[config.mk]
export PLATFORM = ihp-sg13g2
export DESIGN_NAME = timer_counter
export DESIGN_NICKNAME = d
export VERILOG_FILES = /design/src/rtl/tc_pkg.sv /design/src/rtl/tc_regs.sv /design/src/rtl/timer_counter.sv
export SDC_FILE = /design/constraint.sdc
export NUM_CORES = 1
export LEC_CHECK = 0
export BUFFER_PORTS_ARGS = -buffer_cell sg13g2_buf_2
export CAP_MARGIN = 20
export CORE_MARGIN = 20
export CORE_UTILIZATION = 39
export CTS_CLUSTER_DIAMETER = 30
export DETAILED_ROUTE_END_ITERATION = 10
export GPL_TIMING_DRIVEN = 0
export SLEW_MARGIN = 20
export SYNTH_ARGS = -nofsm -noshare
export SYNTH_HDL_FRONTEND = slang
export SYNTH_SLANG_ARGS = --single-unit
[constraint.sdc]
create_clock -name clk -period 4.2 [get_ports clk]
set_input_delay 0.42 -clock clk [delete_from_list [all_inputs] [get_ports clk]]
set_output_delay 0.42 -clock clk [all_outputs]
set_load 0.1 [all_outputs]
[src/rtl/tc_pkg.sv]
// tc_pkg: shared types and constants for the memory-mapped down-counter timer.
// Contents: FSM state enum, register offsets (addr[3:2]), CTRL bit layout,
// MODE codes and a small MODE decode helper.
// Optional feature macro: TC_AUTORELOAD_EN (see tc_regs / timer_counter).
package tc_pkg;

  localparam int unsigned DATA_W = 32;
  localparam int unsigned CTRL_W = 4;

  // Timer sequencing states.
  typedef enum logic [1:0] {
    ST_IDLE = 2'd0,
    ST_LOAD = 2'd1,
    ST_CNT  = 2'd2,
    ST_INT  = 2'd3
  } tc_state_e;

  // Register offsets as seen on addr[3:2]; 2'b11 is reserved.
  localparam logic [1:0] OFF_CTRL   = 2'b00;
  localparam logic [1:0] OFF_PRESET = 2'b01;
  localparam logic [1:0] OFF_COUNT  = 2'b10;

  // CTRL bit indices.
  localparam int unsigned CTRL_EN_BIT   = 0;
  localparam int unsigned CTRL_MODE_LSB = 1;
  localparam int unsigned CTRL_MODE_MSB = 2;
  localparam int unsigned CTRL_IM_BIT   = 3;

  // MODE codes; 2'b1x is treated as one-shot.
  localparam logic [1:0] MODE_ONESHOT    = 2'b00;
  localparam logic [1:0] MODE_AUTORELOAD = 2'b01;

  // CTRL payload, MSB first so it overlays CTRL[3:0] directly.
  typedef struct packed {
    logic       im;
    logic [1:0] mode;
    logic       en;
  } tc_ctrl_t;

  // Only the exact auto-reload code reloads; everything else is one-shot.
  function automatic logic is_autoreload(input logic [1:0] mode);
    return (mode == MODE_AUTORELOAD);
  endfunction

endpackage

[src/rtl/tc_regs.sv]
// tc_regs: address decode, CTRL/PRESET storage and read-data mux.
// Ports:
//   clk, reset_n   - clock, async active-low reset
//   reg_sel_i      - register select (addr[3:2])
//   we_i           - write strobe (already window-qualified)
//   wdata_i        - write data
//   count_i        - live COUNT value from the timer core (read only)
//   en_clr_i       - timer core request to clear CTRL.EN (one-shot terminal)
//   ctrl_o         - stored CTRL[3:0]
//   preset_o       - stored PRESET
//   ctrl_wr_c_o    - combinational: CTRL write happening this cycle
//   rdata_c_o      - combinational read data
// Macro TC_AUTORELOAD_EN: when undefined, MODE is forced to one-shot on write.
module tc_regs
  import tc_pkg::*;
(
  input  logic              clk,
  input  logic              reset_n,
  input  logic [1:0]        reg_sel_i,
  input  logic              we_i,
  input  logic [DATA_W-1:0] wdata_i,
  input  logic [DATA_W-1:0] count_i,
  input  logic              en_clr_i,
  output logic [CTRL_W-1:0] ctrl_o,
  output logic [DATA_W-1:0] preset_o,
  output logic              ctrl_wr_c_o,
  output logic [DATA_W-1:0] rdata_c_o
);

  tc_ctrl_t          ctrl_q, ctrl_d, ctrl_wdata_c;
  logic [DATA_W-1:0] preset_q, preset_d;
  logic              ctrl_wr_c, preset_wr_c;

  assign ctrl_wr_c   = we_i && (reg_sel_i == OFF_CTRL);
  assign preset_wr_c = we_i && (reg_sel_i == OFF_PRESET);

  // Value a CTRL write stores; without the feature MODE always lands as one-shot.
`ifdef TC_AUTORELOAD_EN
  assign ctrl_wdata_c = tc_ctrl_t'(wdata_i[CTRL_W-1:0]);
`else
  assign ctrl_wdata_c = tc_ctrl_t'({wdata_i[CTRL_IM_BIT], MODE_ONESHOT, wdata_i[CTRL_EN_BIT]});
`endif

  // Next-state: a CPU CTRL write beats the core's EN clear in the same cycle.
  always_comb begin
    ctrl_d   = ctrl_q;
    preset_d = preset_q;
    if (ctrl_wr_c) begin
      ctrl_d = ctrl_wdata_c;
    end else if (en_clr_i) begin
      ctrl_d.en = 1'b0;
    end
    if (preset_wr_c) begin
      preset_d = wdata_i;
    end
  end

  // Register storage.
  always_ff @(posedge clk or negedge reset_n) begin
    if (!reset_n) begin
      ctrl_q   <= '0;
      preset_q <= '0;
    end else begin
      ctrl_q   <= ctrl_d;
      preset_q <= preset_d;
    end
  end

  // Read mux; reserved offset reads zero.
  always_comb begin
    rdata_c_o = '0;
    case (reg_sel_i)
      OFF_CTRL:   rdata_c_o = {{(DATA_W-CTRL_W){1'b0}}, ctrl_q};
      OFF_PRESET: rdata_c_o = preset_q;
      OFF_COUNT:  rdata_c_o = count_i;
      default:    rdata_c_o = '0;
    endcase
  end

  assign ctrl_o      = ctrl_q;
  assign preset_o    = preset_q;
  assign ctrl_wr_c_o = ctrl_wr_c;

endmodule

[src/rtl/timer_counter.sv]
// timer_counter: memory-mapped 32-bit down-counter timer with interrupt.
// Ports:
//   clk      - system clock
//   reset_n  - async active-low reset
//   addr     - byte address; only addr[3:2] decoded
//   we       - write strobe (window-qualified by the bridge)
//   din      - write data
//   dout     - combinational read data
//   irq      - registered interrupt request (irq_flag & CTRL.IM)
// Macro TC_AUTORELOAD_EN: enables MODE 01 auto-reload; otherwise one-shot only.
module timer_counter
  import tc_pkg::*;
(
  input  logic              clk,
  input  logic              reset_n,
  input  logic [DATA_W-1:0] addr,
  input  logic              we,
  input  logic [DATA_W-1:0] din,
  output logic [DATA_W-1:0] dout,
  output logic              irq
);

  tc_state_e         state_q, state_d;
  logic [DATA_W-1:0] count_q, count_d;
  logic              irq_flag_q, irq_flag_d;
  logic              irq_q;
  logic              en_clr_c, flag_set_c, ctrl_wr_c;
  logic [CTRL_W-1:0] ctrl_bits;
  tc_ctrl_t          ctrl;
  logic [DATA_W-1:0] preset;

  // Address bits outside the register select are intentionally ignored.
  logic unused_addr;
  assign unused_addr = ^{addr[DATA_W-1:4], addr[1:0]};

  assign ctrl = tc_ctrl_t'(ctrl_bits);

  tc_regs u_regs (
    .clk         (clk),
    .reset_n     (reset_n),
    .reg_sel_i   (addr[3:2]),
    .we_i        (we),
    .wdata_i     (din),
    .count_i     (count_q),
    .en_clr_i    (en_clr_c),
    .ctrl_o      (ctrl_bits),
    .preset_o    (preset),
    .ctrl_wr_c_o (ctrl_wr_c),
    .rdata_c_o   (dout)
  );

  // State, counter and interrupt registers.
  always_ff @(posedge clk or negedge reset_n) begin
    if (!reset_n) begin
      state_q    <= ST_IDLE;
      count_q    <= '0;
      irq_flag_q <= 1'b0;
      irq_q      <= 1'b0;
    end else begin
      state_q    <= state_d;
      count_q    <= count_d;
      irq_flag_q <= irq_flag_d;
      irq_q      <= irq_flag_q & ctrl.im;
    end
  end

  // Next-state, counter update and interrupt flag control.
  always_comb begin
    state_d    = state_q;
    count_d    = count_q;
    irq_flag_d = irq_flag_q;
    en_clr_c   = 1'b0;
    flag_set_c = 1'b0;

    case (state_q)
      ST_IDLE: begin
        if (ctrl.en) begin
          state_d = ST_LOAD;
        end
      end
      ST_LOAD: begin
        count_d = preset;
        state_d = ST_CNT;
      end
      ST_CNT: begin
        // Disable freezes COUNT; zero is the terminal count, no wrap below it.
        if (!ctrl.en) begin
          state_d = ST_IDLE;
        end else if (count_q == '0) begin
          state_d    = ST_INT;
          flag_set_c = 1'b1;
        end else begin
          count_d = count_q - DATA_W'(1);
        end
      end
      ST_INT: begin
        // Auto-reload pulses the flag and leaves EN set; one-shot holds it and stops.
        state_d = ST_IDLE;
        if (is_autoreload(ctrl.mode)) begin
          irq_flag_d = 1'b0;
        end else begin
          en_clr_c = 1'b1;
        end
      end
      default: begin
        state_d = ST_IDLE;
      end
    endcase

    // A CTRL write acknowledges the flag; a new terminal count in the same cycle wins.
    if (ctrl_wr_c) begin
      irq_flag_d = 1'b0;
    end
    if (flag_set_c) begin
      irq_flag_d = 1'b1;
    end
  end

  assign irq = irq_q;

endmodule

* Word level (Yosys, flattened, before mapping)
Cells that the tools add are included.
** Cells by class
- $add $sub $neg :: 1
- Muxes and demuxes :: 16
- Reductions and logical operators :: 12
- Bitwise operators :: 1
- Eq/ne operators :: 9
** Operators with widths (count)
- case mux 32 bit (3 select lines) :: 1
- 2-to-1 mux 32 bit :: 2
- case mux 32 bit (2 select lines) :: 1
- logical NOT 32 bit :: 1
- subtractor 32 x 1 -> 32 bit, second input constant :: 1
- 2-to-1 mux 1 bit :: 8
- case mux 2 bit (4 select lines) :: 1
- == test 2 bit, second input constant :: 3
- 2-to-1 mux 2 bit :: 3
- nonzero test 3 bit :: 2
- == test 2 x 1 -> 1 bit, second input constant :: 2
- logical NOT 2 bit :: 2
- inequality test 2 x 1 -> 1 bit, second input constant :: 2
- AND reduction 2 bit :: 2
- nonzero test 2 bit :: 2
- inequality test 3 bit, second input constant :: 1
- AND reduction 3 bit :: 1
- logical AND 1 bit :: 2
- inequality test 2 bit, second input constant :: 1
- AND 1 bit :: 1
** Storage, ports and cells
- Output and inout port bits :: 33
- Register bits after elaboration :: 70

* Longest topological paths before layout
Gate-level depths: netlist of the first run.
- Word-level depth :: 6
- Depth in mapped cells :: 10
- Mapped depth without buffers :: 6

* By module
A second synthesis of the first run with hierarchy kept.
** Unflattened totals
- Cell total of the unflattened synthesis :: 434
- Area total of the unflattened synthesis :: 7041.8 um^2
** Modules (own cells, without submodules)
- timer_counter :: area each 3962.0 um^2, sequential area each 1763.6 um^2, cells an instance 278, times used 1
- tc_regs :: area each 3079.7 um^2, sequential area each 1665.6 um^2, cells an instance 156, times used 1

* Least setup slack after synthesis of the first run
No wires, ideal clock.
- Path kind :: in2out
- Start :: in addr[3]
- End :: out dout[0]
- Required time :: 3780 ps
- Arrival time :: 1441 ps
- Buffers on the path :: 1
- Stages :: 3
- Path slack :: 2339 ps
- Cells stage by stage :: buf_1 > mux2_1 > o21ai_1
** On the way
- Word-level cells in the longest chain between the ends :: 2
- Elaborated cells on any way between the ends :: 4
- Those cells by class :: eq/ne: 2; mux: 1; reduce/logical: 1
** RTL lines
- start: declaration :: RTL line timer_counter.sv:16 : input logic [DATA_W-1:0] addr,
- == test 2 bit (tied with other cells) :: RTL line tc_regs.sv:72 : case (reg_sel_i)
- case mux 32 bit (3 select lines) * :: RTL line tc_regs.sv:72
- end: declaration :: RTL line timer_counter.sv:19 : output logic [DATA_W-1:0] dout,
Every way passes the cells marked *; elsewhere a longest branch is shown, timed or not.

* Worst setup path after layout of the first run
- Start :: reg count_q[1]
- End :: reg count_q[21]
** On the way
- Word-level cells in the longest chain between the ends :: 4
- Elaborated cells on any way between the ends :: 7
- Those cells by class :: add/sub: 1; eq/ne: 1; mux: 3; reduce/logical: 2
** RTL lines
- start: declaration :: RTL line timer_counter.sv:24 : logic [DATA_W-1:0] count_q, count_d;
- start signal: assignment :: RTL line timer_counter.sv:61 : count_q <= count_d;
- subtractor 32 x 1 -> 32 bit :: RTL line timer_counter.sv:93 : count_d = count_q - DATA_W'(1);
- 2-to-1 mux 32 bit :: RTL line timer_counter.sv:89 : end else if (count_q == '0) begin
- 2-to-1 mux 32 bit :: RTL line timer_counter.sv:87 : if (!ctrl.en) begin
- case mux 32 bit (2 select lines) :: RTL line timer_counter.sv:75 : case (state_q)
Parallel ways exist; a longest one is shown, timed or not. The select of a mux whose other input is x is not followed.
A chain may end at the register's enable or synchronous reset.

==> results.json, run 1 <==
{
  "outcome": "finished, violations left",
  "violations": "fanout limit",
  "syn_area_per_cell_um2": 16.4,
  "crit_path_end_kind": "register",
  "drc": 0,
  "worst_setup_path_start_kind": "register",
  "grt_pass1_wl_um": 25600,
  "drv_fanout": 1,
  "path_clk_slew_ps": 30,
  "min-delay-start": "din[4]",
  "grtUsageTotal": 0.0747,
  "fillers": 1026,
  "ys_warn_count": 1,
  "hold_violations": 0,
  "cts.path.max_buffers": 2,
  "holdBufCountCts": 0,
  "grt.overflow.total": 0,
  "path_buf_inv": 6,
  "setup-violations-final": 0,
  "p_per_area_nw_per_um2": 331,
  "gp_congestion": 0.514,
  "syn_nets": 498,
  "yosysMostFrequentCell": "dfrbpq_1",
  "synth_cell_types": 31,
  "postCtsResizedCells": 0,
  "clock-sinks": 70,
  "cts-root-buf": "buf_4",
  "wire_per_inst_um": 29.6,
  "diodes": 0,
  "tightest_slew_ps": 311,
  "row_count": 34,
  "path_cells": "nor4_2 -> nand4_1 -> buf_2 -> nor4_2 -> o21ai_1 -> buf_4 -> buf_8 -> buf_1 -> buf_8 -> buf_1 -> a22oi_1",
  "final_antenna_net_count": 0,
  "cp.arrival_ps": 2270,
  "cts_tree": "done",
  "instances_no_fill": 560,
  "dp_cells": 533,
  "antenna_found_initial": 0,
  "drive_above_1_share": 0.191,
  "dieWidth_um": 175,
  "portBuffers": 68,
  "rsz0062_at_grt": "no",
  "initialDrtViolationCount": 167,
  "metal2_length_um": 8230,
  "tns_ps": 0,
  "cts-htree-levels": 4,
  "netlist_area_um2": 7080,
  "dr.pass1.iters": 4,
  "netlist_top_cells_count": "dfrbpq_1 (70), o21ai_1 (55), inv_1 (47)",
  "synth_area_leaders": "dfrbpq_1 (48%), mux2_1 (9.0%), o21ai_1 (7.0%), a22oi_1 (6.9%), a21oi_1 (4.2%)",
  "grt_max_degree": 17,
  "crit_path_top_delay_cell": "nor4_2",
  "core_um2": 17300,
  "ios": 100,
  "fin_util": 0.486,
  "vias_per_cell": 6.41,
  "crit_fanout": 8,
  "crit_type": "register to register",
  "clk-insertion-delay-late_ps": 340,
  "dieArea_um2": 30500,
  "cpPeakStageDelay_ps": 260,
  "maxSlewHeadroom": 0.876,
  "synth_flop_cell": "dfrbpq_1",
  "die_h_um": 175,
  "crit_family": "buffers and inverters",
  "ir_worst_vdd_mv": 4.96,
  "metal3_length_um": 7690,
  "vias": 3588,
  "grt_pass1_vias": 3694,
  "cp-startpoint": "count_q[1]$_DFFE_PN0P_",
  "taps": 0,
  "post-route-min-period_ps": 2070,
  "drv_slew": 0,
  "yosysTopAreaCell": "dfrbpq_1",
  "maxCapViolCount": 0,
  "areaGrowthSynthToFinish_pct": 18.5,
  "synthCells": 431,
  "finalClockSkew_ps": 5.67,
  "routed_wl_um": 16600,
  "wl_metal4_um": 661,
  "place_hpwl_um": 13000,
  "final_nets": 619,
  "power_mw": 2.78,
  "postCtsSetupRepairBufs": 0,
  "fin_crit_sh": 0.492,
  "leakage_nw": 602,
  "max_freq_mhz": 484,
  "ys_ff_latch": 70,
  "synth.top_cell.area_share": 0.484,
  "yosysSeqAreaShare": 0.484,
  "start_util": 0.410,
  "crit_required_ps": 4400,
  "rr_startpoint": "count_q[1]$_DFFE_PN0P_",
  "cts_buffers": 17,
  "hold_path_class": "primary input to register"
}
report_power, final:
| group | switching (mW) | total [mW] | internal, mW |
|---|---|---|---|
| registers | 0.120 | 1.32 | 1.20 |
| clock network | 0.195 | 0.489 | 0.294 |
| logic | 0.620 | 0.969 | 0.349 |
sequential cells by signal, summed over array words and instances (netlist names):
register	flops
count_q	32
u_regs.preset_o	32
state_q	2
u_regs.ctrl_o	2
irq	1
irq_flag_q	1
metal layers:
metal	share of wire	GRT usage
Metal5	0	0
Metal2	0.50	0.182
Metal3	0.46	0.124
Metal4	0.040	0
final cells by class:
| type | instances | area (um^2) | area share |
|---|---|---|---|
| clock inverters | 10 | 54.4 | 0.00649 |
| repair buffers | 102 | 864 | 0.103 |
| inverters | 47 | 256 | 0.0305 |
| plain buffers | 37 | 406 | 0.0484 |
| flip-flops and latches | 70 | 3430 | 0.409 |
| multi-input cells | 277 | 2990 | 0.356 |
| clock buffers | 17 | 392 | 0.0467 |
metrics by stage:
step           setup slack, ps  instance area, um^2  hold slack [ps]
3_5_place_dp              2180                 7950              287
5_1_grt                   1980                 8390              242
6_report                  2130                 8390              273
3_3_place_gp              2340                 7700              282
2_1_floorplan             2340                 7080              257
4_1_cts                   2150                 8390              253
layout by cell type (no fill, tap or decap), drive strengths merged:
master    n
and2      6
nor2     18
nand3     9
mux2     35
dfrbpq   70
a21o      7
nor4      7
a22oi    45
or4       2
nor2b     8
a221oi    1
nor3     15
or3       1
nand2b    5
a21oi    35
nand2    19
nand4     4
inv      57
nand3b    4
buf     156
o21ai    55
or2       1
logic make-up after synthesis:
logic type             synth area share
AND/OR/NAND/NOR                   0.132
buffers and inverters            0.0935
AO/OA/AOI/OAI                     0.200
multiplexers                     0.0897
flip-flops                        0.484
worst register-to-register path: stages, from the launching register on:
cell      delay [ps]
dfrbpq_1         220
nor4_2           260
nand4_1          210
buf_2            150
nor4_2           200
o21ai_1           90
buf_4             90
buf_8             80
buf_1            190
buf_8            140
buf_1            180
a22oi_1          130
worst paths after layout:
path,endpoint,slack [ps],cells past startpoint
hold reg to reg,irq$_DFF_PN0_,290,1
hold / removal,u_regs.preset_o[4]$_DFFE_PN0P_,270,2
max in group asynchronous,count_q[21]$_DFFE_PN0P_,3080,4
setup / recovery,count_q[21]$_DFFE_PN0P_,2130,11
setup reg to reg,count_q[21]$_DFFE_PN0P_,2130,11
min in group asynchronous,u_regs.preset_o[4]$_DFFE_PN0P_,500,2
No activity file was read; power rests on OpenSTA's default activity.
==> run 2: changes to the inputs <==
- ABC_AREA: default -> 1
- clock period: 4.2 -> 1.8 ns (I/O delays scaled with it)
==> run 2 against run 1 <==
Compared with the run above: the flow finishes with violations (fanout limit, setup timing); hold slack got worse by 260 ps; sequential power rose by 130%; synthesized area rose by 1.1%; synthesized cell count rose by 21%; non-clock buffer count rose by 41; via count rose by 17%; register-to-register slack got worse by 2300 ps; combinational power rose to 2.8 times the previous value; power rose by 150%; setup slack got worse by 2300 ps; die area rose by 0.85%; critical path depth rose by 6; largest cell class unchanged; largest power group unchanged; highest routed layer is now Metal5.
==> results.json, run 2 <==
{
  "outcome": "finished, violations left",
  "violations": "fanout limit, setup timing",
  "grt_pass1_vias": 4189,
  "clock-sinks": 70,
  "dieArea_um2": 30800,
  "crit_type": "register to register",
  "path_clk_slew_ps": 30,
  "portBuffers": 69,
  "netlist_area_um2": 7160,
  "fin_ws_ps": -176,
  "initialDrtViolationCount": 314,
  "yosysTopAreaCell": "dfrbpq_1",
  "crit_required_ps": 2000,
  "hold_violations": 0,
  "final_common_cell": "nand2_1",
  "power_mw": 6.92,
  "wl_metal4_um": 1120,
  "start_util": 0.401,
  "diodes": 0,
  "metal2_length_um": 9110,
  "ys_warn_count": 1,
  "synth_cell_types": 24,
  "gp_congestion": 0.498,
  "metal3_length_um": 8380,
  "grt_max_degree": 17,
  "ys_ff_latch": 70,
  "finalClockSkew_ps": 5.18,
  "rsz0062_at_grt": "yes",
  "die_h_um": 175,
  "yosysMostFrequentCell": "nand2_1",
  "grtUsageTotal": 0.0828,
  "routed_wl_um": 18600,
  "cts_tree": "done",
  "worst_setup_path_start_kind": "register",
  "row_count": 35,
  "synthCells": 520,
  "hold_path_class": "primary input to register",
  "drive_above_1_share": 0.179,
  "ios": 100,
  "drv_slew": 0,
  "max_freq_mhz": 506,
  "tightest_slew_ps": 359,
  "final_nets": 761,
  "synth.top_cell.area_share": 0.479,
  "wire_per_inst_um": 26.5,
  "crit_fanout": 8,
  "synth_area_leaders": "dfrbpq_1 (48%), nand2_1 (12%), o21ai_1 (8.5%), a21oi_1 (6.0%), nor2_1 (5.6%)",
  "cts.path.max_buffers": 2,
  "synth_flop_cell": "dfrbpq_1",
  "p_per_area_nw_per_um2": 754,
  "ir_worst_vdd_mv": 6.41,
  "grt.overflow.total": 0,
  "crit_path_end_kind": "register",
  "fin_crit_sh": 1.10,
  "fillers": 1041,
  "holdBufCountCts": 0,
  "place_hpwl_um": 13400,
  "maxCapViolCount": 0,
  "cts-htree-levels": 4,
  "grt_pass1_wl_um": 28700,
  "netlist_top_cells_count": "nand2_1 (120), dfrbpq_1 (70), inv_1 (69)",
  "post-route-min-period_ps": 1980,
  "seq_area_um2": 3430,
  "most-common-layout-cells": "nand2_1 (118), buf_1 (93), inv_1 (78)",
  "maxSlewHeadroom": 0.857,
  "cts-root-buf": "buf_4",
  "leakage_nw": 598,
  "cts_buffers": 17,
  "dr.pass1.iters": 5,
  "multi_input_area_um2": 3150,
  "cp.arrival_ps": 2180,
  "final_antenna_net_count": 0,
  "vias": 4198,
  "setup-violations-final": 33,
  "syn_area_per_cell_um2": 13.8,
  "antenna_found_initial": 0,
  "yosysSeqAreaShare": 0.479,
  "drc": 0,
  "syn_nets": 587,
  "core_um2": 17800,
  "vias_per_cell": 5.98,
  "dieWidth_um": 175,
  "clk-insertion-delay-late_ps": 340,
  "areaGrowthSynthToFinish_pct": 28.2,
  "taps": 0,
  "fin_util": 0.514,
  "drv_fanout": 1,
  "tns_ps": -4180
}
==> run 2: changes by cell type after synthesis, moves of 12 or more <==
cell | previous run | this run
nand2_1 | 19 | 120
nor2_1 | 16 | 55
a22oi_1 | 45 | 12
mux2_1 | 35 | 12
inv_1 | 47 | 69
a21oi_1 | 33 | 47
o21ai_1 | 55 | 67
==> run 2: area by class of cell <==
cell class / count / share of cell area
clock buffer: 17 / 0.0427
sequential: 70 / 0.374
timing repair buffer: 155 / 0.161
inverter: 70 / 0.0423
buffer: 25 / 0.0312
clock inverter: 10 / 0.00593
multi-input combinational: 355 / 0.343
==> run 2: critical path: stages, from the launching register on <==
cell and delay, ps:
dfrbpq_2 200, nor2_2 70, nand3_1 100, buf_1 100, nor3_2 100, nand3_1 130
buf_2 110, nor3_2 90, nand3_1 170, nor3_2 140, nand3_1 90, nand2_1 60
nand2_2 60, buf_8 90, buf_16 80, buf_16 70, buf_16 70, o21ai_1 100
==> run 2: what timing repair did <==
| action | 4_1_cts | 5_1_grt |
|---|---|---|
| resized for setup | 32 | 14 |
| pin swaps | 13 | 15 |
| setup endpoints to repair | 34 | 34 |
| setup buffers | 55 | 10 |
==> run 2: metal layers <==
layer | global-route usage | up-vias | share of wire
Metal1 | - | 2108 | -
Metal2 | 0.205 | 1914 | 0.49
Metal3 | 0.131 | 174 | 0.45
Metal4 | 0.00397 | 2 | 0.060
Metal5 | 0 | - | 0.00075
==> run 2: cells by family (layout without fill, tap and decap cells) <==
group                     after synthesis  after routing  share of synthesized area
DFF                                    70             70                      0.479
and+or+nand+nor                       214            214                      0.232
xor gates and xnor gates                2              2                    0.00405
AOI/OAI and AO/OA                     127            127                      0.164
buffers and inverters                  95            277                     0.0905
muxes                                  12             12                     0.0304
==> run 2: where the power goes <==
| group | switching [mW] | internal, mW | total [mW] |
|---|---|---|---|
| Sequential | 0.260 | 2.79 | 3.05 |
| Clock | 0.458 | 0.687 | 1.14 |
| Combinational | 1.69 | 1.04 | 2.73 |
==> run 2: worst paths after layout <==
path / slack, ps / end / cells after the start / start
max: -180 / count_q[16]$_DFFE_PN0P_ / 17 / count_q[1]$_DFFE_PN0P_
min: 20 / u_regs.preset_o[16]$_DFFE_PN0P_ / 3 / din[16]
max reg2reg: -180 / count_q[16]$_DFFE_PN0P_ / 17 / count_q[1]$_DFFE_PN0P_
min reg2reg: 270 / irq$_DFF_PN0_ / 2 / irq_flag_q$_DFFE_PN0P_
max in group asynchronous: 980 / count_q[26]$_DFFE_PN0P_ / 4 / reset_n
min in group asynchronous: 250 / u_regs.preset_o[26]$_DFFE_PN0P_ / 2 / reset_n
==> run 2: metrics by stage <==
step	hold slack [ps]	setup slack [ps]	cell area [um^2]	cells
floorplan	250	89.7	7160	520
global placement	264	-317	7790	589
detailed placement	266	-778	8040	624
CTS	4.45	-84.2	9080	698
global route	1.93	-307	9180	702
finish	17.5	-176	9180	702
==> run 3: changes to the inputs <==
- CTS_BUF_LIST: default -> sg13g2_buf_8
==> run 3 against run 2 <==
Compared with the run above: the flow still finishes with violations (fanout limit, setup timing); clock power is essentially flat; sequential share of layout area decreased by 1.2 points; cell count is 0.43% higher; die area unchanged; sequential power barely moved; global-route usage about the same; sequential cell count unchanged; clock skew hardly changed; first-iteration DRC count grew 8.3%; via count increased by 1.5%; core utilization increased by 1.7 points; wire length increased by 2.5%; critical endpoint unchanged; highest routed layer unchanged.
==> results.json, run 3 (synthesized netlist as in run 2, its figures left out) <==
{
  "tightest_slew_ps": 368,
  "final_nets": 764,
  "r2r.worst_path.cells": 17,
  "cp.arrival_ps": 2130,
  "maxSlewHeadroom": 0.853,
  "most-common-layout-cells": "nand2_1 (102), buf_1 (93), inv_1 (78)",
  "path_clk_slew_ps": 30,
  "crit_path_end_kind": "register",
  "multi_input_area_um2": 3210,
  "clock-sinks": 70,
  "ir_worst_vdd_mv": 6.96,
  "grt_pass1_wl_um": 28600,
  "row_count": 35,
  "final_common_cell": "nand2_1",
  "rr_startpoint": "count_q[1]$_DFFE_PN0P_",
  "vias_per_cell": 6.04,
  "dieArea_um2": 30800,
  "place_hpwl_um": 13400,
  "dr.pass1.iters": 4,
  "crit_end": "count_q[16]$_DFFE_PN0P_",
  "routed_wl_um": 19100,
  "drc": 0,
  "power_switching_mw": 2.52,
  "violations": "fanout limit, setup timing",
  "max_freq_mhz": 490,
  "wire_per_inst_um": 27.1,
  "grtUsageTotal": 0.0827,
  "initialDrtViolationCount": 340,
  "rsz0062_at_grt": "yes",
  "portBuffers": 69,
  "reg2reg_to": "count_q[16]$_DFFE_PN0P_",
  "fin_crit_sh": 1.13,
  "crit_required_ps": 1890,
  "grt_max_degree": 17,
  "r2r_setup_slack_ps": -240,
  "fin_ws_ps": -242,
  "leakage_nw": 592,
  "setup-violations-final": 34,
  "clockPowerShare": 0.159,
  "worst_setup_path_start_kind": "register",
  "p_int_mw": 4.81,
  "cp-startpoint": "count_q[1]$_DFFE_PN0P_",
  "vias": 4259,
  "postLayoutCellArea_um2": 9490,
  "grt.overflow.total": 0,
  "p_per_area_nw_per_um2": 772,
  "postPlaceCellArea_um2": 8040,
  "fillers": 999,
  "clk-insertion-delay-late_ps": 230,
  "diodes": 0,
  "start_util": 0.401,
  "drv_slew": 0,
  "gp_congestion": 0.498,
  "post-route-min-period_ps": 2040,
  "final_antenna_net_count": 0,
  "die_h_um": 175,
  "switching_share": 0.344,
  "seq_area_um2": 3430,
  "dieWidth_um": 175,
  "hold_violations": 0,
  "outcome": "finished, violations left",
  "cts-root-buf": "buf_8",
  "crit_type": "register to register",
  "drv_fanout": 1,
  "cts_buffers": 17,
  "antenna_found_initial": 0,
  "taps": 0,
  "power_mw": 7.33,
  "crit_fanout": 8,
  "hold_path_class": "primary input to register",
  "cts-htree-levels": 4,
  "comb_power_share": 0.424,
  "cts_tree": "done",
  "areaGrowthSynthToFinish_pct": 32.5,
  "finalClockSkew_ps": 4.88,
  "grt_pass1_vias": 4184,
  "drive_above_1_share": 0.207,
  "core_um2": 17800,
  "ios": 100,
  "cts.path.max_buffers": 2,
  "sequentialPowerShare": 0.417,
  "maxCapViolCount": 0
}
## run 3: metal layers
metal   global-route usage  vias up  wire, um  part of all wire
Metal5                   0        -        71            0.0037
Metal4             0.00309       13      1250             0.065
Metal3               0.132      199      8480              0.44
Metal2               0.205     1926      9290              0.49
Metal1                   -     2121         -                 -
## run 3: layout make-up
class                   count  share of cell area
inverters                  70              0.0417
flip-flops and latches     70               0.362
repair buffers            158               0.171
clock inverters            10             0.00574
multi-input cells         355               0.338
plain buffers              25              0.0386
clock buffers              17              0.0423
## run 3: worst min path at each step
stage                           startpoint  slack (ps)  depth (start not counted)                               to
floorplan           irq_flag_q$_DFFE_PN0P_         250                          2                    irq$_DFF_PN0_
global placement    irq_flag_q$_DFFE_PN0P_         260                          2                    irq$_DFF_PN0_
detailed placement  irq_flag_q$_DFFE_PN0P_         270                          2                    irq$_DFF_PN0_
CTS                                din[13]         110                          3  u_regs.preset_o[13]$_DFFE_PN0P_
global route                       din[30]         120                          2  u_regs.preset_o[30]$_DFFE_PN0P_
finish                             din[16]         130                          3  u_regs.preset_o[16]$_DFFE_PN0P_
## run 3: repair_timing
action                                  in CTS  in global routing
setup buffers                               54                 15
hold buffers                                 0                  0
resized for setup                           31                 46
pin swaps                                   13                 16
endpoints found under the setup margin      34                 34
endpoints found under the hold margin        0                  0
## run 3: stage by stage
stage / setup TNS (ps) / util / worst slack, ps / cells / hold slack (ps)
CTS: -1190 / 0.509 / -82.1 / 697 / 114
global route: -10150 / 0.532 / -350 / 705 / 120
detailed placement: -21550 / 0.451 / -778 / 624 / 266
global placement: -9610 / 0.436 / -317 / 589 / 264
finish: -6310 / 0.532 / -242 / 705 / 129
floorplan: 0 / - / 89.7 / 520 / 250
## run 3: worst max-delay path, stage by stage, from the launching register on
cell and delay (ps):
dfrbpq_2 200, nor2_2 80, nand3_1 90, buf_1 90, nor3_2 110, nand3_1 140
buf_2 120, nor3_2 90, nand3_1 180, nor3_2 150, nand3_1 100, nand2_1 60
nand2_2 70, buf_8 90, buf_16 80, buf_16 80, buf_16 70, o21ai_1 100
## run 3: power by group through the flow
stage          logic (mW)  registers (mW)  clock network, mW
3_3_place_gp         2.12            3.04                  0
2_1_floorplan        1.66            2.98                  0
6_report             3.10            3.06               1.16
4_1_cts              2.61            3.04               1.17
5_1_grt              3.33            3.10               1.24
3_5_place_dp         2.24            3.04                  0
